**config.mk**
```make
export PLATFORM = ihp-sg13g2
export DESIGN_NAME = hazard_scoreboard_flat
export DESIGN_NICKNAME = d
export VERILOG_FILES = /design/src/rtl/hazard_scoreboard_if.sv /design/src/rtl/hazard_scoreboard.sv /design/src/flat_wrapper.sv
export SDC_FILE = /design/constraint.sdc
export NUM_CORES = 1
export LEC_CHECK = 0
export ABC_AREA = 1
export BUFFER_PORTS_ARGS = -buffer_cell sg13g2_buf_4
export CORE_MARGIN = 25
export CORE_UTILIZATION = 55
export CTS_CLUSTER_DIAMETER = 80
export DETAILED_ROUTE_END_ITERATION = 10
export PLACE_DENSITY = 0.73
export SYNTH_ARGS = -nofsm -noshare
export SYNTH_HDL_FRONTEND = slang
export SYNTH_SLANG_ARGS = --single-unit
```
**constraint.sdc**
```tcl
create_clock -name clk -period 4.2 [get_ports clk]
set_clock_uncertainty 0.05 [all_clocks]
set_input_delay 0 -clock clk [delete_from_list [all_inputs] [get_ports clk]]
set_output_delay 0 -clock clk [all_outputs]
set_load 0.005 [all_outputs]
```
**src/rtl/hazard_scoreboard_if.sv**
```systemverilog
// -----------------------------------------------------------------------------
// hazard_scoreboard_if
//   Bundles the decode-side issue bus, the variable-latency writeback bus, the
//   flush strobe and the scoreboard status outputs into one interface.
//
//   Parameters
//     REG_ID_WIDTH  register index width (2**REG_ID_WIDTH architectural regs)
//     NUM_SRC       source operands checked per decoded instruction
//     LAT_WIDTH     latency field width; all-ones encodes "variable latency"
//
//   Signals (direction seen from the scoreboard, i.e. the slave modport)
//     id_valid      in   instruction present in decode
//     id_src        in   NUM_SRC packed source ids, src k at [k*RW +: RW]
//     id_src_used   in   per-source valid mask
//     id_dest_we    in   instruction writes id_dest
//     id_dest       in   destination register id
//     id_lat        in   0 untracked, 1..max-1 fixed cycles, max variable
//     wb_valid      in   variable-latency result written back this cycle
//     wb_dest       in   writeback register id
//     flush         in   pipeline flush (mispredict / trap)
//     stall         out  hold PC, IF/ID and ID this cycle
//     busy          out  at least one register has a pending producer
//
//   Optional build macro HAZARD_SCOREBOARD_PERF_EN adds:
//     stall_cycles      out [31:0] saturating count of stalled cycles
//     raw_stall_cycles  out [31:0] saturating count of source-caused stalls
//
//   modport master : pipeline / decode side
//   modport slave  : the scoreboard
// -----------------------------------------------------------------------------
interface hazard_scoreboard_if #(
  parameter int REG_ID_WIDTH = 5,
  parameter int NUM_SRC      = 2,
  parameter int LAT_WIDTH    = 3
);

  logic                            id_valid;
  logic [NUM_SRC*REG_ID_WIDTH-1:0] id_src;
  logic [NUM_SRC-1:0]              id_src_used;
  logic                            id_dest_we;
  logic [REG_ID_WIDTH-1:0]         id_dest;
  logic [LAT_WIDTH-1:0]            id_lat;
  logic                            wb_valid;
  logic [REG_ID_WIDTH-1:0]         wb_dest;
  logic                            flush;
  logic                            stall;
  logic                            busy;
`ifdef HAZARD_SCOREBOARD_PERF_EN
  logic [31:0]                     stall_cycles;
  logic [31:0]                     raw_stall_cycles;
`endif

  modport master (
    output id_valid,
    output id_src,
    output id_src_used,
    output id_dest_we,
    output id_dest,
    output id_lat,
    output wb_valid,
    output wb_dest,
    output flush,
    input  stall,
    input  busy
`ifdef HAZARD_SCOREBOARD_PERF_EN
    ,
    input  stall_cycles,
    input  raw_stall_cycles
`endif
  );

  modport slave (
    input  id_valid,
    input  id_src,
    input  id_src_used,
    input  id_dest_we,
    input  id_dest,
    input  id_lat,
    input  wb_valid,
    input  wb_dest,
    input  flush,
    output stall,
    output busy
`ifdef HAZARD_SCOREBOARD_PERF_EN
    ,
    output stall_cycles,
    output raw_stall_cycles
`endif
  );

endinterface

```
**src/rtl/hazard_scoreboard.sv**
```systemverilog
// -----------------------------------------------------------------------------
// hazard_scoreboard
//   Per-register scoreboard that stalls decode on RAW or WAW hazards against
//   any in-flight multi-cycle producer. Fixed-latency producers (MUL/DIV)
//   retire themselves by a countdown; variable-latency producers (loads) are
//   retired by the writeback bus.
//
//   Ports
//     clk    in  rising-edge clock
//     reset  in  synchronous, active-high; clears every entry
//     sb     hazard_scoreboard_if.slave (issue, writeback, flush, stall, busy)
//
//   Optional feature macro: HAZARD_SCOREBOARD_PERF_EN
//     When defined, sb.stall_cycles / sb.raw_stall_cycles are driven by
//     saturating 32-bit performance counters. When undefined they do not exist.
//
//   Timing
//     stall is purely combinational from registered entry state plus the
//     current decode inputs, so a hazard is flagged in the same cycle the
//     dependent instruction sits in decode. Issue/clear take effect at the
//     next rising edge.
// -----------------------------------------------------------------------------
module hazard_scoreboard #(
  parameter int REG_ID_WIDTH = 5,
  parameter int NUM_SRC      = 2,
  parameter int LAT_WIDTH    = 3
) (
  input  logic               clk,
  input  logic               reset,
  hazard_scoreboard_if.slave sb
);

  localparam int                   NUM_REGS = 2 ** REG_ID_WIDTH;
  localparam logic [LAT_WIDTH-1:0] LAT_VAR  = {LAT_WIDTH{1'b1}};
  localparam logic [LAT_WIDTH-1:0] LAT_ONE  = LAT_WIDTH'(1);

  genvar gi;

  // One bit per architectural register: a producer is still in flight.
  logic [NUM_REGS-1:0] pend_vec;

  logic [NUM_SRC-1:0]  src_hit;
  logic                dest_hit;
  logic                stall_comb;
  logic                issue_fire;
  logic                issue_is_var;

  // ---------------------------------------------------------------------------
  // Hazard detection
  // ---------------------------------------------------------------------------
  // Register 0 is hard-wired and its entry never becomes pending, but the id
  // is masked explicitly too so a stray index can never raise a hazard.
  generate
    for (gi = 0; gi < NUM_SRC; gi++) begin : g_src
      logic [REG_ID_WIDTH-1:0] src_id;
      assign src_id      = sb.id_src[gi*REG_ID_WIDTH +: REG_ID_WIDTH];
      assign src_hit[gi] = sb.id_src_used[gi] && (src_id != '0) && pend_vec[src_id];
    end
  endgenerate

  // WAW: a new writer must not overtake an older in-flight writer.
  assign dest_hit = sb.id_dest_we && (sb.id_dest != '0) && pend_vec[sb.id_dest];

  // A flushed instruction is being squashed, so it never needs to wait.
  assign stall_comb = sb.id_valid && !sb.flush && ((|src_hit) || dest_hit);

  // Latency 0 means the result is forwarded in time and needs no tracking.
  assign issue_fire   = sb.id_valid && !stall_comb && !sb.flush && sb.id_dest_we &&
                        (sb.id_dest != '0) && (sb.id_lat != '0);
  assign issue_is_var = (sb.id_lat == LAT_VAR);

  // ---------------------------------------------------------------------------
  // Scoreboard entries
  // ---------------------------------------------------------------------------
  // Each entry owns its own state so the per-register update rules stay local.
  // Priority inside an entry: reset, then a new issue, then retirement. An
  // issue can never collide with retirement of the same register because a
  // pending destination forces a WAW stall, which blocks the issue.
  generate
    for (gi = 0; gi < NUM_REGS; gi++) begin : g_entry
      if (gi == 0) begin : g_zero
        assign pend_vec[gi] = 1'b0;
      end else begin : g_live
        logic                 pend_reg;
        logic                 var_reg;
        logic [LAT_WIDTH-1:0] cnt_reg;
        logic                 issue_here;
        logic                 wb_here;

        assign issue_here = issue_fire && (sb.id_dest == REG_ID_WIDTH'(gi));
        assign wb_here    = sb.wb_valid && (sb.wb_dest == REG_ID_WIDTH'(gi));

        always_ff @(posedge clk) begin
          if (reset) begin
            pend_reg <= 1'b0;
            var_reg  <= 1'b0;
            cnt_reg  <= '0;
          end else if (issue_here) begin
            pend_reg <= 1'b1;
            var_reg  <= issue_is_var;
            cnt_reg  <= issue_is_var ? '0 : sb.id_lat;
          end else if (pend_reg && var_reg) begin
            // Loads already committed to return data, so a flush leaves them
            // alone; only their own writeback retires them.
            if (wb_here) begin
              pend_reg <= 1'b0;
              var_reg  <= 1'b0;
            end
          end else if (pend_reg) begin
            // Fixed-latency producer: the edge that takes cnt from 1 to 0 also
            // drops pend, giving exactly id_lat stalled cycles for a dependent.
            // A flush kills the producer outright.
            if (sb.flush || (cnt_reg == LAT_ONE)) begin
              pend_reg <= 1'b0;
              cnt_reg  <= '0;
            end else begin
              cnt_reg  <= cnt_reg - LAT_ONE;
            end
          end
        end

        assign pend_vec[gi] = pend_reg;
      end
    end
  endgenerate

  // ---------------------------------------------------------------------------
  // Outputs
  // ---------------------------------------------------------------------------
  assign sb.stall = stall_comb;
  assign sb.busy  = |pend_vec;

`ifdef HAZARD_SCOREBOARD_PERF_EN
  // ---------------------------------------------------------------------------
  // Performance counters (saturating)
  // ---------------------------------------------------------------------------
  // A cycle where both a source and the destination hit is attributed to the
  // source, since the RAW dependency is the one that must be honoured.
  logic [31:0] stall_cycles_reg;
  logic [31:0] raw_stall_cycles_reg;
  logic        raw_stall;

  assign raw_stall = stall_comb && (|src_hit);

  always_ff @(posedge clk) begin
    if (reset) begin
      stall_cycles_reg     <= '0;
      raw_stall_cycles_reg <= '0;
    end else begin
      if (stall_comb && (stall_cycles_reg != 32'hFFFF_FFFF)) begin
        stall_cycles_reg <= stall_cycles_reg + 32'd1;
      end
      if (raw_stall && (raw_stall_cycles_reg != 32'hFFFF_FFFF)) begin
        raw_stall_cycles_reg <= raw_stall_cycles_reg + 32'd1;
      end
    end
  end

  assign sb.stall_cycles     = stall_cycles_reg;
  assign sb.raw_stall_cycles = raw_stall_cycles_reg;
`endif

endmodule

```
**src/flat_wrapper.sv**
```systemverilog
// flat-port wrapper written by rule: the top's interface ports become plain ports
module hazard_scoreboard_flat 
#(
  parameter int REG_ID_WIDTH = 5,
  parameter int NUM_SRC      = 2,
  parameter int LAT_WIDTH    = 3
)
  (clk, reset, sb_id_valid, sb_id_src, sb_id_src_used, sb_id_dest_we, sb_id_dest, sb_id_lat, sb_wb_valid, sb_wb_dest, sb_flush, sb_stall, sb_busy);
  hazard_scoreboard_if #(.REG_ID_WIDTH(REG_ID_WIDTH), .NUM_SRC(NUM_SRC), .LAT_WIDTH(LAT_WIDTH)) sb_i ();
  input  logic clk;
  input  logic reset;
  input wire logic [$bits(sb_i.id_valid)-1:0] sb_id_valid;
  input wire logic [$bits(sb_i.id_src)-1:0] sb_id_src;
  input wire logic [$bits(sb_i.id_src_used)-1:0] sb_id_src_used;
  input wire logic [$bits(sb_i.id_dest_we)-1:0] sb_id_dest_we;
  input wire logic [$bits(sb_i.id_dest)-1:0] sb_id_dest;
  input wire logic [$bits(sb_i.id_lat)-1:0] sb_id_lat;
  input wire logic [$bits(sb_i.wb_valid)-1:0] sb_wb_valid;
  input wire logic [$bits(sb_i.wb_dest)-1:0] sb_wb_dest;
  input wire logic [$bits(sb_i.flush)-1:0] sb_flush;
  output wire logic [$bits(sb_i.stall)-1:0] sb_stall;
  output wire logic [$bits(sb_i.busy)-1:0] sb_busy;
  assign sb_i.id_valid = sb_id_valid;
  assign sb_i.id_src = sb_id_src;
  assign sb_i.id_src_used = sb_id_src_used;
  assign sb_i.id_dest_we = sb_id_dest_we;
  assign sb_i.id_dest = sb_id_dest;
  assign sb_i.id_lat = sb_id_lat;
  assign sb_i.wb_valid = sb_wb_valid;
  assign sb_i.wb_dest = sb_wb_dest;
  assign sb_i.flush = sb_flush;
  assign sb_stall = sb_i.stall;
  assign sb_busy = sb_i.busy;
  hazard_scoreboard #(.REG_ID_WIDTH(REG_ID_WIDTH), .NUM_SRC(NUM_SRC), .LAT_WIDTH(LAT_WIDTH)) u_core (.clk(clk), .reset(reset), .sb(sb_i));
endmodule
```
# Word-level counts from Yosys, hierarchy flattened
# Index checks and enable logic that the tools add are counted.
[op_classes] add_sub_neg=31 n_lt_le_gt_ge=3 n_eq_ne=156 muxes=348 n_reduce_logical=301
[ops] operator="2-to-1 mux 3 bit" n=125
[ops] operator="2-to-1 mux 1 bit" n=220
[ops] operator="nonzero test 2 bit" n=93
[ops] operator="== test 5 bit, second input constant" n=32
[ops] operator="AND reduction 2 bit" n=62
[ops] operator="logical AND 1 bit" n=106
[ops] operator="== test 3 x 1 -> 1 bit, second input constant" n=31
[ops] operator="inequality test 3 x 1 -> 1 bit, second input constant" n=31
[ops] operator="subtractor 3 x 1 -> 3 bit, second input constant" n=31
[ops] operator="== test 5 x 4 -> 1 bit, second input constant" n=16
[ops] operator="inequality test 2 x 1 -> 1 bit, second input constant" n=31
[ops] operator="== test 5 x 3 -> 1 bit, second input constant" n=8
[ops] operator="logical OR 1 bit" n=32
[ops] operator="OR reduction 31 bit" n=1
[ops] operator="== test 5 x 2 -> 1 bit, second input constant" n=4
[ops] operator="< comparator 5 x 6 -> 1 bit, second input constant" n=3
[ops] operator="binary-select mux 1 bit (select 5 bit)" n=3
[ops] operator="nonzero test 5 bit" n=3
[ops] operator="== test 5 x 1 -> 1 bit, second input constant" n=2
[ops] operator="== test 3 bit, second input constant" n=1
[ops] operator="nonzero test 3 bit" n=1
[ops] operator="zero test 1 bit" n=2
[ops] operator="OR reduction 2 bit" n=1
[word_totals] register_bits=155 in_bits=31 wordCells=932

# Longest topological paths before layout
# Gate-level depths: netlist (run 1).
[logic_depth] depth_word=15 depth_mapped=22 mapped_depth_nobuf=19

# Worst setup path before layout (run 1)
# Ideal clock, no wire load.
[synth_path] path_kind="register to register" from="register u_core.g_entry[21].g_live.pend_reg" to="register u_core.g_entry[30].g_live.cnt_reg[0]" arrival_time_ns=1.441 t_required_ns=4.030 slack_ns=2.589 path_stages_with_launch=20 synth_period_minus_slack_ns=1.611 path_cell_list="dfrbpq_1 > buf_1 > nand2b_1 > nand2_1 > nand2_1 > nand2_1 > nor2b_1 > nand2_1 > nand3_1 > nand2_2 > nor3_2 > nand2_1 > buf_4 > inv_4 > buf_8 > buf_4 > nand3_1 > nand2_1 > nor2_1 > nor2_1"
[synth_via] elab_chain_cells=15 word_cells_on_any_way=23 cone_classes="1 x eq/ne; 7 x mux; 15 x reduce/logical"
[synth_lines] item="from (decl)" line_no="hazard_scoreboard.sv:84" source="logic pend_reg;"
[synth_lines] item="from (signal assigned)" line_no="hazard_scoreboard.sv:95" source="pend_reg <= 1'b0;"
[synth_lines] item="from (signal assigned)" line_no="hazard_scoreboard.sv:99" source="pend_reg <= 1'b1;"
[synth_lines] item="from (signal assigned)" line_no="hazard_scoreboard.sv:106" source="pend_reg <= 1'b0;"
[synth_lines] item="binary-select mux 1 bit (select 5 bit)" line_no="hazard_scoreboard.sv:57" source="assign src_hit[gi] = sb.id_src_used[gi] && (src_id != '0) && pend_vec[src_id];"
[synth_lines] item="2-to-1 mux 1 bit (not written as such)" line_no="hazard_scoreboard.sv:57"
[synth_lines] item="logical AND 1 bit" line_no="hazard_scoreboard.sv:57"
[synth_lines] item="OR reduction 2 bit" line_no="hazard_scoreboard.sv:65" source="assign stall_comb = sb.id_valid && !sb.flush && ((|src_hit) || dest_hit);"
[synth_lines] item="logical OR 1 bit (*)" line_no="hazard_scoreboard.sv:65"
[synth_lines] item="logical AND 1 bit (*)" line_no="hazard_scoreboard.sv:65"
[synth_lines] item="zero test 1 bit (*)" line_no="hazard_scoreboard.sv:68" source="assign issue_fire = sb.id_valid && !stall_comb && !sb.flush && sb.id_dest_we &&"
[synth_lines] item="logical AND 1 bit (*) (4 in series)" line_no="hazard_scoreboard.sv:68"
[synth_lines] item="logical AND 1 bit (*)" line_no="hazard_scoreboard.sv:69" source="(sb.id_dest != '0) && (sb.id_lat != '0);"
[synth_lines] item="logical AND 1 bit (*)" line_no="hazard_scoreboard.sv:90" source="assign issue_here = issue_fire && (sb.id_dest == REG_ID_WIDTH'(gi));"
[synth_lines] item="inequality test 2 x 1 -> 1 bit (no line) or nonzero test 2 bit (tied branches)"
[synth_lines] item="AND reduction 2 bit (no line)"
[synth_lines] item="to (signal assigned)" line_no="hazard_scoreboard.sv:101" source="cnt_reg <= issue_is_var ? '0 : sb.id_lat;"
[synth_lines] item="to (signal assigned)" line_no="hazard_scoreboard.sv:117" source="cnt_reg <= cnt_reg - LAT_ONE;"
[synth_lines] item="to (decl)" line_no="hazard_scoreboard.sv:86" source="logic [LAT_WIDTH-1:0] cnt_reg;"
# Every way passes the cells marked *; elsewhere a longest branch is shown, timed or not. The select of a mux whose other input is x is not followed.
# A chain may end at the register's enable or synchronous reset.

# Worst setup path in the final report (run 1)
[layout_path] from="register u_core.g_entry[11].g_live.pend_reg" to="register u_core.g_entry[20].g_live.cnt_reg[0]"
[layout_via] elab_chain_cells=15 word_cells_on_any_way=23 cone_classes="1 x eq/ne; 7 x mux; 15 x reduce/logical"
[layout_lines] item="from (decl)" line_no="hazard_scoreboard.sv:84"
[layout_lines] item="from (signal assigned)" line_no="hazard_scoreboard.sv:95"
[layout_lines] item="from (signal assigned)" line_no="hazard_scoreboard.sv:99"
[layout_lines] item="from (signal assigned)" line_no="hazard_scoreboard.sv:106"
[layout_lines] item="binary-select mux 1 bit (select 5 bit)" line_no="hazard_scoreboard.sv:57"
[layout_lines] item="2-to-1 mux 1 bit (not written as such)" line_no="hazard_scoreboard.sv:57"
[layout_lines] item="logical AND 1 bit" line_no="hazard_scoreboard.sv:57"
[layout_lines] item="OR reduction 2 bit" line_no="hazard_scoreboard.sv:65"
[layout_lines] item="logical OR 1 bit (*)" line_no="hazard_scoreboard.sv:65"
[layout_lines] item="logical AND 1 bit (*)" line_no="hazard_scoreboard.sv:65"
[layout_lines] item="zero test 1 bit (*)" line_no="hazard_scoreboard.sv:68"
[layout_lines] item="logical AND 1 bit (*) (4 in series)" line_no="hazard_scoreboard.sv:68"
[layout_lines] item="logical AND 1 bit (*)" line_no="hazard_scoreboard.sv:69"
[layout_lines] item="logical AND 1 bit (*)" line_no="hazard_scoreboard.sv:90"
[layout_lines] item="inequality test 2 x 1 -> 1 bit (no line) or nonzero test 2 bit (tied branches)"
[layout_lines] item="AND reduction 2 bit (no line)"
[layout_lines] item="to (signal assigned)" line_no="hazard_scoreboard.sv:101"
[layout_lines] item="to (signal assigned)" line_no="hazard_scoreboard.sv:117"
[layout_lines] item="to (decl)" line_no="hazard_scoreboard.sv:86"
# Marks and branches as above.

==> summary.md, run 1 <==
| Metric | Value |
|---|---|
| Status | `finished with violations` |
| Failing checks | `fanout limit` |
| Vias/cell | `5.83` |
| YS warnings | `1` |
| Total GRT Usage | `roughly a tenth` |
| Synthesized area | `21100 um^2` |
| Worst hold path type | `in -> reg` |
| Inst Count DP | `2014` |
| Setup crit end kind | `register` |
| Net Sw Frac | `~17%` |
| Mapped Cells | `between 1500 and 2000` |
| Req. time, crit path | `4.41 ns` |
| Post-layout util | `64.1%` |
| Initial Utilization | `56.1%` |
| Kind of critical path | `reg -> reg` |
| Placed Area | `22400 um^2` |
| Post-CTS sizing | `0` |
| CTS tree | `done` |
| Rel. slew slack | `76.4%` |
| Unrepaired setup endpoints after global routing | `no` |
| P_int | `3.21 mW` |
| I/O Pins | `33` |
| Synth area leaders | `dfrbpq_1, nand2_1, nor2_1` |
| Tmin final | `roughly 2.7 ns` |
| Share of cells above drive strength 1 | `approximately 6%` |
| CTS buffer count | `49` |
| Commonest cells in the netlist | `nand2_1, nor2_1, inv_1, a21oi_1, dfrbpq_1` |
| PortBufs | `32` |
| Via count | `approximately 12000` |
| Core area | `approximately 38000 um^2` |
| # fillers | `2146` |
| Slew Viols, Final | `0` |
| Crit start category | `register` |
| Post-route design area | `24100 um^2` |
| Total Wirelength | `roughly 46 mm` |
| Start of the worst register-to-register path | `u_core.g_entry[11].g_live.pend_reg` |
| P_leak | `924 nW` |
| Routed len/inst | `22.2 um` |
| Ant diodes | `0` |
| Worst min-delay path startpoint | `sb_id_lat[2]` |
| Pre-CTS setup slack | `roughly 1.4 ns` |
| GP Congestion | `0.530` |
| Max VDD drop | `6.30 mV` |
| CTS root buffer | `buf_8` |
| First-pass GRT wire length | `74.0 mm` |
| Die ar. | `60400 um^2` |
| Critical Path Source | `u_core.g_entry[11].g_live.pend_reg` |
| Net Switching | `0.678 mW` |
| CTS clk-pin slew, worst paths | `0.03 ns` |
| Yosys top cell area share | `36.0%` |
| Row cnt | `51` |
| Final nets | `2104` |
| Setup Buffers After CTS | `0` |
| Die W | `around 250 um` |
| Drt drc | `0` |
| Final Cycle Share | `64.4%` |
| Skew-Pair Late Insertion Delay | `between 0.3 and 0.4 ns` |
| 1st-pass router iterations | `5` |
| CTS H-tree lvls | `5` |
| N_taps | `0` |
| Yosys reg bits | `155` |
| Clk sink count | `~160` |
| PD cells | `approximately 160 nW/um^2` |
| Die Y | `between 200 and 250 um` |
| Half-perimeter wire length after placement | `36.2 mm` |
| Logic pwr share | `roughly 5.5%` |
| Post-synth top flop | `dfrbpq_1` |
| Count of cell types in the netlist | `31` |
| Grt ovf | `0` |
| Initial antenna violation count | `0` |
| Max-fanout violation count | `1` |
| Layout Cells excl Fill | `slightly above 2000` |
| Top-count cell post-synth | `nand2_1` |
| Final setup vio count | `0` |
| Vias in the first global route | `11600` |
| Initial drt markers | `812` |
| Synth Area per Inst | `11.5 um^2` |
| P&R area growth vs syn | `14.3%` |
| Power, Total | `3.89 mW` |
| Largest net degree at the start of global routing | `17` |
| Final hold vios | `0` |
| Clock power share | `a little over two fifths` |
| F_max | `0.370 GHz` |
| Final ANT Viol Nets | `0` |
| Crit-path max FO | `8` |
| Slew @ Worst Pin | `0.592 ns` |
| Flop pwr share | `51.7%` |
| Cell taking the most area after synthesis | `dfrbpq_1` |
| Arrival time at the worst endpoint | `2.91 ns` |
| Post-route worst setup slack | `1.50 ns` |
| Seq/Total Area, Yosys | `between 30% and 40%` |
| Final hold slack | `0.0176 ns` |
| Hold buffers post-CTS | `8` |
| Largest register FFs | `93` |
| Fin Setup TNS | `0 ns` |
| Number of max-cap violations | `0` |
| Clk buf depth | `3` |
==> cell usage in the layout (no fill, tap or decap), types with 12 or more instances in the layout <==
cell type / netlist / layout
dfrbpq_1: 155 / 155
nand2b_1: 32 / 32
nor3_1: 89 / 89
buf_1: 58 / 77
a22oi_1: 15 / 15
o21ai_1: 102 / 102
nand3_1: 126 / 126
nand2_1: 397 / 397
nor2_1: 326 / 326
inv_1: 194 / 199
buf_4: 14 / 32
tiehi: 1 / 155
nor2b_1: 63 / 63
a21oi_1: 160 / 160
buf_8: 1 / 33
nor2_2: 12 / 12
buf_16: 0 / 16
==> power by group through the flow <==
stage	combinational [mW]	sequential [mW]	clock, mW
after floorplan	0.137	2.02	0
after global placement	0.203	2.03	0
after detailed placement	0.206	2.03	0
after CTS	0.211	2.01	1.67
after global routing	0.241	2.01	1.75
final	0.215	2.01	1.66
==> metal layers <==
layer | vias up | track usage [%] | share of wire (%) | wire length (um)
Metal5 | - | 0 | 0.17 | 77
Metal4 | 12 | 0.516 | 6.1 | 2830
Metal3 | 406 | 16.1 | 45 | 20600
Metal2 | 5402 | 24.8 | 49 | 22600
Metal1 | 6290 | - | - | -
==> path summary, 6_finish.rpt <==
kind,cells after the start,end,slack [ns]
worst min-delay path,5,u_core.g_entry[16].g_live.var_reg,0.02
worst min register to register,2,u_core.g_entry[27].g_live.var_reg,0.26
worst max register to register,21,u_core.g_entry[20].g_live.cnt_reg[0],1.50
worst max-delay path,21,u_core.g_entry[20].g_live.cnt_reg[0],1.50
==> kinds of logic after synthesis <==
kind of cell	Yosys count	share of synthesized area (%)
DFF	155	36.0
xor gates and xnor gates	7	0.482
AOI/OAI and AO/OA	283	12.4
other	1	0.0344
buffers and inverters	294	9.18
and+or+nand+nor	1100	41.8
==> critical path, cell delays in order (launching register included) <==
cell and delay (ns):
dfrbpq_1 0.21, inv_1 0.15, nor2_1 0.07, nor2_1 0.07, nand2_1 0.06, nand2_1 0.04, nand2_1 0.06, nor2_1 0.08
nor2b_1 0.04, nand2_1 0.04, nand2_2 0.06, nor3_2 0.18, nand2_1 0.44, inv_4 0.13, buf_1 0.16, buf_1 0.18
buf_1 0.20, nand2_2 0.14, nand2_1 0.06, nand2_1 0.05, nor2_1 0.07, nor2_1 0.04
==> layout make-up <==
| cell class | instances | area (um^2) | share of cell area [%] |
|---|---|---|---|
| clock inverter | 5 | 27.2 | 0.113 |
| clock buffer | 49 | 1500 | 6.24 |
| tie | 155 | 1120 | 4.67 |
| sequential | 155 | 7590 | 31.5 |
| multi-input combinational | 1390 | 11500 | 47.9 |
| inverter | 205 | 1140 | 4.75 |
| timing repair buffer | 117 | 1150 | 4.79 |
No activity file was read; power rests on OpenSTA's default activity.
==> run 2: changes to the inputs <==
PLACE_DENSITY = 0.76   (was 0.73)
clock period = 2.4 ns   (was 4.2 ns; I/O delays follow)
==> summary.md, run 2 (synthesis results as in run 1) <==
| Metric | Value |
|---|---|
| Status | `finished with violations` |
| Failing checks | `fanout limit` |
| Kind of critical path | `reg -> reg` |
| Slew Viols, Final | `0` |
| CTS buffer count | `49` |
| Final setup vio count | `0` |
| CTS tree | `done` |
| Most frequent cell on the critical path | `nand2_1` |
| Critical path buffer and inverter count | `2` |
| Clk sink count | `155` |
| CTS H-tree lvls | `5` |
| R2R depth | `17` |
| Power, Total | `6.83 mW` |
| Share of cells above drive strength 1 | `under 10%` |
| Commonest cells after routing, fill and taps aside | `nand2_1, nor2_1, inv_1` |
| Total GRT Usage | `10.3%` |
| 1st-pass router iterations | `5` |
| CTS clk-pin slew, worst paths | `0.03 ns` |
| Metal2 Wirelength | `~23 mm` |
| Worst hold path type | `in -> reg` |
| Worst min-delay path startpoint | `sb_wb_dest[4]` |
| Crit start category | `register` |
| Drt drc | `0` |
| First-pass GRT wire length | `74.7 mm` |
| GP Congestion | `0.530` |
| Most common cell after layout, fill and taps aside | `nand2_1` |
| F_max | `~0.46 GHz` |
| Setup crit end kind | `register` |
| P_leak | `approximately 940 nW` |
| Fin Setup TNS | `0 ns` |
| Vias in the first global route | `11600` |
| CP Cell Sequence | `inv_1, a21oi_1, o21ai_1, nand2_1, nand2_1, nand2b_1, nor2_1, nand2_1, nor2b_1, nor3_2, nand2_2, buf_2, nor2b_1, nor2b_1, nand2b_1, nand2_1, nor2_1` |
| Grt ovf | `0` |
| Clk buf depth | `3` |
| CTS root buffer | `buf_8` |
| Slew @ Worst Pin | `0.454 ns` |
| Placed Area | `22600 um^2` |
| Via count | `12300` |
| Row cnt | `51` |
| Initial antenna violation count | `0` |
| P&R area growth vs syn | `15.4%` |
| Initial drt markers | `903` |
| Max-fanout violation count | `1` |
| Inst Count DP | `2029` |
| Metal4 WL | `3.13 mm` |
| PD cells | `281 nW/um^2` |
| Die W | `about 250 um` |
| Final nets | `around 2100` |
| Crit-path max FO | `7` |
| Tmin final | `2.18 ns` |
| Start of the worst register-to-register path | `u_core.g_entry[3].g_live.pend_reg` |
| Die Y | `approximately 250 um` |
| Initial Utilization | `56.1%` |
| Core area | `37600 um^2` |
| Pre-CTS setup slack | `0.187 ns` |
| Rel. slew slack | `between 80 and 90%` |
| Vias/cell | `5.86` |
| Ant diodes | `0` |
| Metal3 wire length | `between 20 and 25 mm` |
| Final hold vios | `0` |
| Stages on worst setup path | `17` |
| Req. time, crit path | `2.61 ns` |
| Routed len/inst | `~23 um` |
| I/O Pins | `33` |
| N_taps | `0` |
| Total Wirelength | `47.4 mm` |
| Post-route worst setup slack | `roughly 0.22 ns` |
| Arrival time at the worst endpoint | `roughly 2.4 ns` |
| Post-layout util | `between 60% and 70%` |
| CP peak stage delay | `0.26 ns` |
| Half-perimeter wire length after placement | `36.9 mm` |
| Layout Cells excl Fill | `2099` |
| Number of max-cap violations | `0` |
| Final Cycle Share | `91.0%` |
| PortBufs | `32` |
| Die ar. | `about 60000 um^2` |
| Final ANT Viol Nets | `0` |
| Cells on Worst Hold Path | `5` |
| Skew-Pair Late Insertion Delay | `0.38 ns` |
| # fillers | `2008` |
| Largest net degree at the start of global routing | `17` |
| Slowest CP cell | `nor2b_1` |
| Crit path max-delay family | `simple AND/OR/NAND/NOR gates` |
| Max VDD drop | `20.9 mV` |
| Largest register FFs | `93` |
| Unrepaired setup endpoints after global routing | `no` |
| Critical Path Source | `u_core.g_entry[3].g_live.pend_reg` |
| Post-route design area | `24300 um^2` |
| Final hold slack | `0.0375 ns` |
run 2: worst reg2reg max path, stage by stage (launching register included):
cell and delay (ns):
dfrbpq_1 0.23, inv_1 0.16, a21oi_1 0.10, o21ai_1 0.05
nand2_1 0.06, nand2_1 0.04, nand2b_1 0.07, nor2_1 0.06
nand2_1 0.05, nor2b_1 0.10, nor3_2 0.16, nand2_2 0.14
buf_2 0.15, nor2b_1 0.26, nor2b_1 0.19, nand2b_1 0.07
nand2_1 0.06, nor2_1 0.06
run 2: what timing repair did:
| action | 4_1_cts | 5_1_grt |
|---|---|---|
| hold endpoints to repair | 26 | 0 |
| setup endpoints to repair | 0 | 15 |
| hold buffers | 11 | 0 |
| setup buffers | 0 | 5 |
| gates resized for setup | 0 | 1 |
run 2: cell type report:
type | instances | area, um^2 | area share [%]
Sequential cell | 155 | 7590 | 31.2
Clock inverter | 5 | 27.2 | 0.112
Tie cell | 155 | 1120 | 4.63
Clock buffer | 49 | 1500 | 6.19
Inverter | 205 | 1140 | 4.70
Multi-Input combinational cell | 1390 | 11500 | 47.5
Timing Repair Buffer | 140 | 1380 | 5.67
run 2: final timing paths:
check                                                       endpoint  slack, ns
worst max-delay path            u_core.g_entry[21].g_live.cnt_reg[2]       0.22
worst max register to register  u_core.g_entry[21].g_live.cnt_reg[2]       0.22
worst min register to register     u_core.g_entry[29].g_live.var_reg       0.26
worst min-delay path               u_core.g_entry[7].g_live.pend_reg       0.04
run 2: metal layers:
layer   GRT usage [%]  part of all wire (%)  vias to the layer above
Metal5              0                  0.16                        -
Metal4          0.184                   6.6                        9
Metal3           16.5                    44                      481
Metal2           25.3                    49                     5464
Metal1              -                     -                     6355
run 2: power breakdown:
part | switching (mW) | total (mW) | internal, mW
Sequential | 0.00465 | 3.51 | 3.51
Combinational | 0.266 | 0.392 | 0.126
Clock | 0.937 | 2.92 | 1.98
==> run 3: changes to the inputs <==
ABC_AREA = unset   (was 1)
==> summary.md, run 3 <==
| Metric | Value |
|---|---|
| Routed len/inst | `between 20 and 30 um` |
| Slew Viols, Final | `0` |
| Core area | `36400 um^2` |
| Crit path max-delay family | `buffers and inverters` |
| Half-perimeter wire length after placement | `33.5 mm` |
| CP Cell Sequence | `mux4_1, o21ai_1, or4_1, a221oi_1, buf_2, a221oi_1, buf_8, buf_8, buf_1, buf_4, buf_2, nor2_1, buf_4` |
| Ant diodes | `0` |
| Synthesized area | `20600 um^2` |
| Number of max-cap violations | `0` |
| PortBufs | `32` |
| GR Util Metal3 | `between 15 and 20%` |
| Layout Cells excl Fill | `~1600` |
| P_int | `5.63 mW` |
| Inst Count DP | `1571` |
| Commonest cells in the netlist | `a21oi_1, dfrbpq_1, nor2_1, nor3_1` |
| Rel. slew slack | `76.5%` |
| Crit start category | `register` |
| Largest net degree at the start of global routing | `17` |
| Post-route design area | `23000 um^2` |
| GP Congestion | `0.533` |
| Via count | `roughly 11000` |
| Largest register FFs | `93` |
| Drt drc | `0` |
| Flop pwr share | `around half` |
| Tmin final | `between 2 and 2.5 ns` |
| Die Y | `243 um` |
| Initial drt markers | `between 900 and 1000` |
| Vias/cell | `6.55` |
| Slowest CP cell | `dfrbpq_1` |
| Status | `finished with violations` |
| Top-count cell post-synth | `a21oi_1` |
| First-pass GRT wire length | `69.0 mm` |
| Setup crit end kind | `output pin` |
| Grt Metal2 use | `24.3%` |
| F_max | `0.431 GHz` |
| Share of cells above drive strength 1 | `under 10%` |
| Final Cycle Share | `96.6%` |
| Cell taking the most area after synthesis | `dfrbpq_1` |
| Fin Setup TNS | `0 ns` |
| Synth Area per Inst | `roughly 14 um^2` |
| YS warnings | `1` |
| Initial Utilization | `a little under three fifths` |
| Net Sw Frac | `17.3%` |
| Vias in the first global route | `around 10000` |
| Final setup vio count | `0` |
| Metal4 usage | `0.348%` |
| Post-synth top flop | `dfrbpq_1` |
| Row cnt | `50` |
| # fillers | `1870` |
| Final nets | `around 1700` |
| Final hold vios | `0` |
| Total Wirelength | `43.8 mm` |
| CTS buffer count | `49` |
| Final ANT Viol Nets | `0` |
| P&R area growth vs syn | `11.8%` |
| I/O Pins | `33` |
| Slew @ Worst Pin | `between 0.5 and 0.6 ns` |
| Yosys top cell area share | `36.9%` |
| GRT busiest layer | `Metal2` |
| P_leak | `960 nW` |
| Initial antenna violation count | `0` |
| Critical path buffer and inverter count | `7` |
| Seq/Total Area, Yosys | `between 30% and 40%` |
| Clk sink count | `155` |
| Count of cell types in the netlist | `35` |
| Failing checks | `fanout limit` |
| Worst hold path type | `in -> reg` |
| Crit-path max FO | `8` |
| Yosys reg bits | `roughly 160` |
| 1st-pass router iterations | `4` |
| Clock power share | `between 40% and 50%` |
| CTS tree | `done` |
| Total GRT Usage | `about a tenth` |
| Logic pwr share | `5.8%` |
| Max VDD drop | `5.98 mV` |
| CTS clk-pin slew, worst paths | `0.03 ns` |
| Placed Area | `approximately 21000 um^2` |
| Most common cell after layout, fill and taps aside | `a21oi_1` |
| Mapped Cells | `between 1000 and 1500` |
| Synth area leaders | `dfrbpq_1, a21oi_1, mux2_1` |
| Die ar. | `59200 um^2` |
| Kind of critical path | `reg -> out` |
| Net Switching | `around 1.2 mW` |
| Commonest cells after routing, fill and taps aside | `a21oi_1, tiehi, dfrbpq_1` |
| Max-fanout violation count | `1` |
| CTS H-tree lvls | `5` |
| N_taps | `0` |
| Die W | `~240 um` |
| Clk buf depth | `3` |
| PD cells | `296 nW/um^2` |
| Arrival time at the worst endpoint | `2.27 ns` |
| CTS root buffer | `buf_8` |
| Skew-Pair Late Insertion Delay | `slightly below 0.4 ns` |
| Req. time, crit path | `2.35 ns` |
| CP peak stage delay | `0.28 ns` |
| Grt ovf | `0` |
## run 3: changes by cell type after synthesis, sizes merged, moves of 26 or more
cell	change
nand2	-332
nor2	-192
inv	-153
buf	+75
mux2	+71
nand3	-54
or2	+47
nor2b	-27
nor4	+26
## run 3: metal layers
layer | routed length [um] | vias up
Metal1 | - | 5378
Metal2 | 21700 | 4891
Metal3 | 19500 | 424
Metal4 | 2580 | 0
Metal5 | 0 | -
## run 3: worst min-delay path, delay by kind of cell
family / cells / cell delay (ns)
buffers and inverters: 1 / 0.06
AND/OR/NAND/NOR: 2 / 0.26
AO/OA/AOI/OAI: 1 / 0.10
## run 3: logic make-up after synthesis
group | share of synthesized area [%]
buffers and inverters | 10.0
DFF | 36.9
xor gates and xnor gates | 0.847
AOI/OAI and AO/OA | 15.2
and+or+nand+nor | 27.0
muxes | 9.97
other | 0.0353
## run 3: path summary, 6_finish.rpt
kind              slack [ns]                              endpoint  depth (start not counted)                          startpoint
setup / recovery        0.08                              sb_stall                         13   u_core.g_entry[5].g_live.pend_reg
hold / removal          0.05    u_core.g_entry[14].g_live.pend_reg                          4                       sb_id_dest[3]
setup reg to reg        0.17  u_core.g_entry[31].g_live.cnt_reg[1]                         11  u_core.g_entry[26].g_live.pend_reg
hold reg to reg         0.26     u_core.g_entry[29].g_live.var_reg                          2   u_core.g_entry[29].g_live.var_reg
## run 3: what timing repair did
action                                 CTS  global route
pin swaps                                1             1
resized for setup                        0            10
hold buffers                             6             0
endpoints found under the hold margin   35             0
setup buffers                            1             1
setup endpoints to repair                1             3
gates cloned                             0             0
## run 3: cell type report
class	instances	area, um^2	area share (%)
clock buffer	49	1500	6.55
clock inverter	5	27.2	0.118
inverter	52	283	1.23
multi-input combinational	1053	10900	47.5
sequential	155	7610	33.1
tie	155	1120	4.90
timing repair buffer	164	1530	6.65
## run 3: per-stage QoR
step / power [mW] / util [%] / worst slack, ns / hold slack, ns
detailed placement: 3.92 / 58.6 / 0.189 / 0.110
finish: 6.81 / 63.2 / 0.0824 / 0.0522
CTS: 6.81 / 63.1 / 0.0141 / 0.0159
floorplan: 3.82 / - / 0.629 / 0.0277
global route: 6.99 / 63.2 / -0.000255 / 0.0206
global placement: 3.91 / 58.6 / 0.262 / 0.110
## run 3: power groups by stage
stage / clock [mW] / combinational [mW] / sequential (mW)
floorplan: 0 / 0.287 / 3.54
global placement: 0 / 0.373 / 3.54
detailed placement: 0 / 0.377 / 3.54
CTS: 2.92 / 0.385 / 3.51
global route: 3.05 / 0.431 / 3.51
finish: 2.90 / 0.397 / 3.51
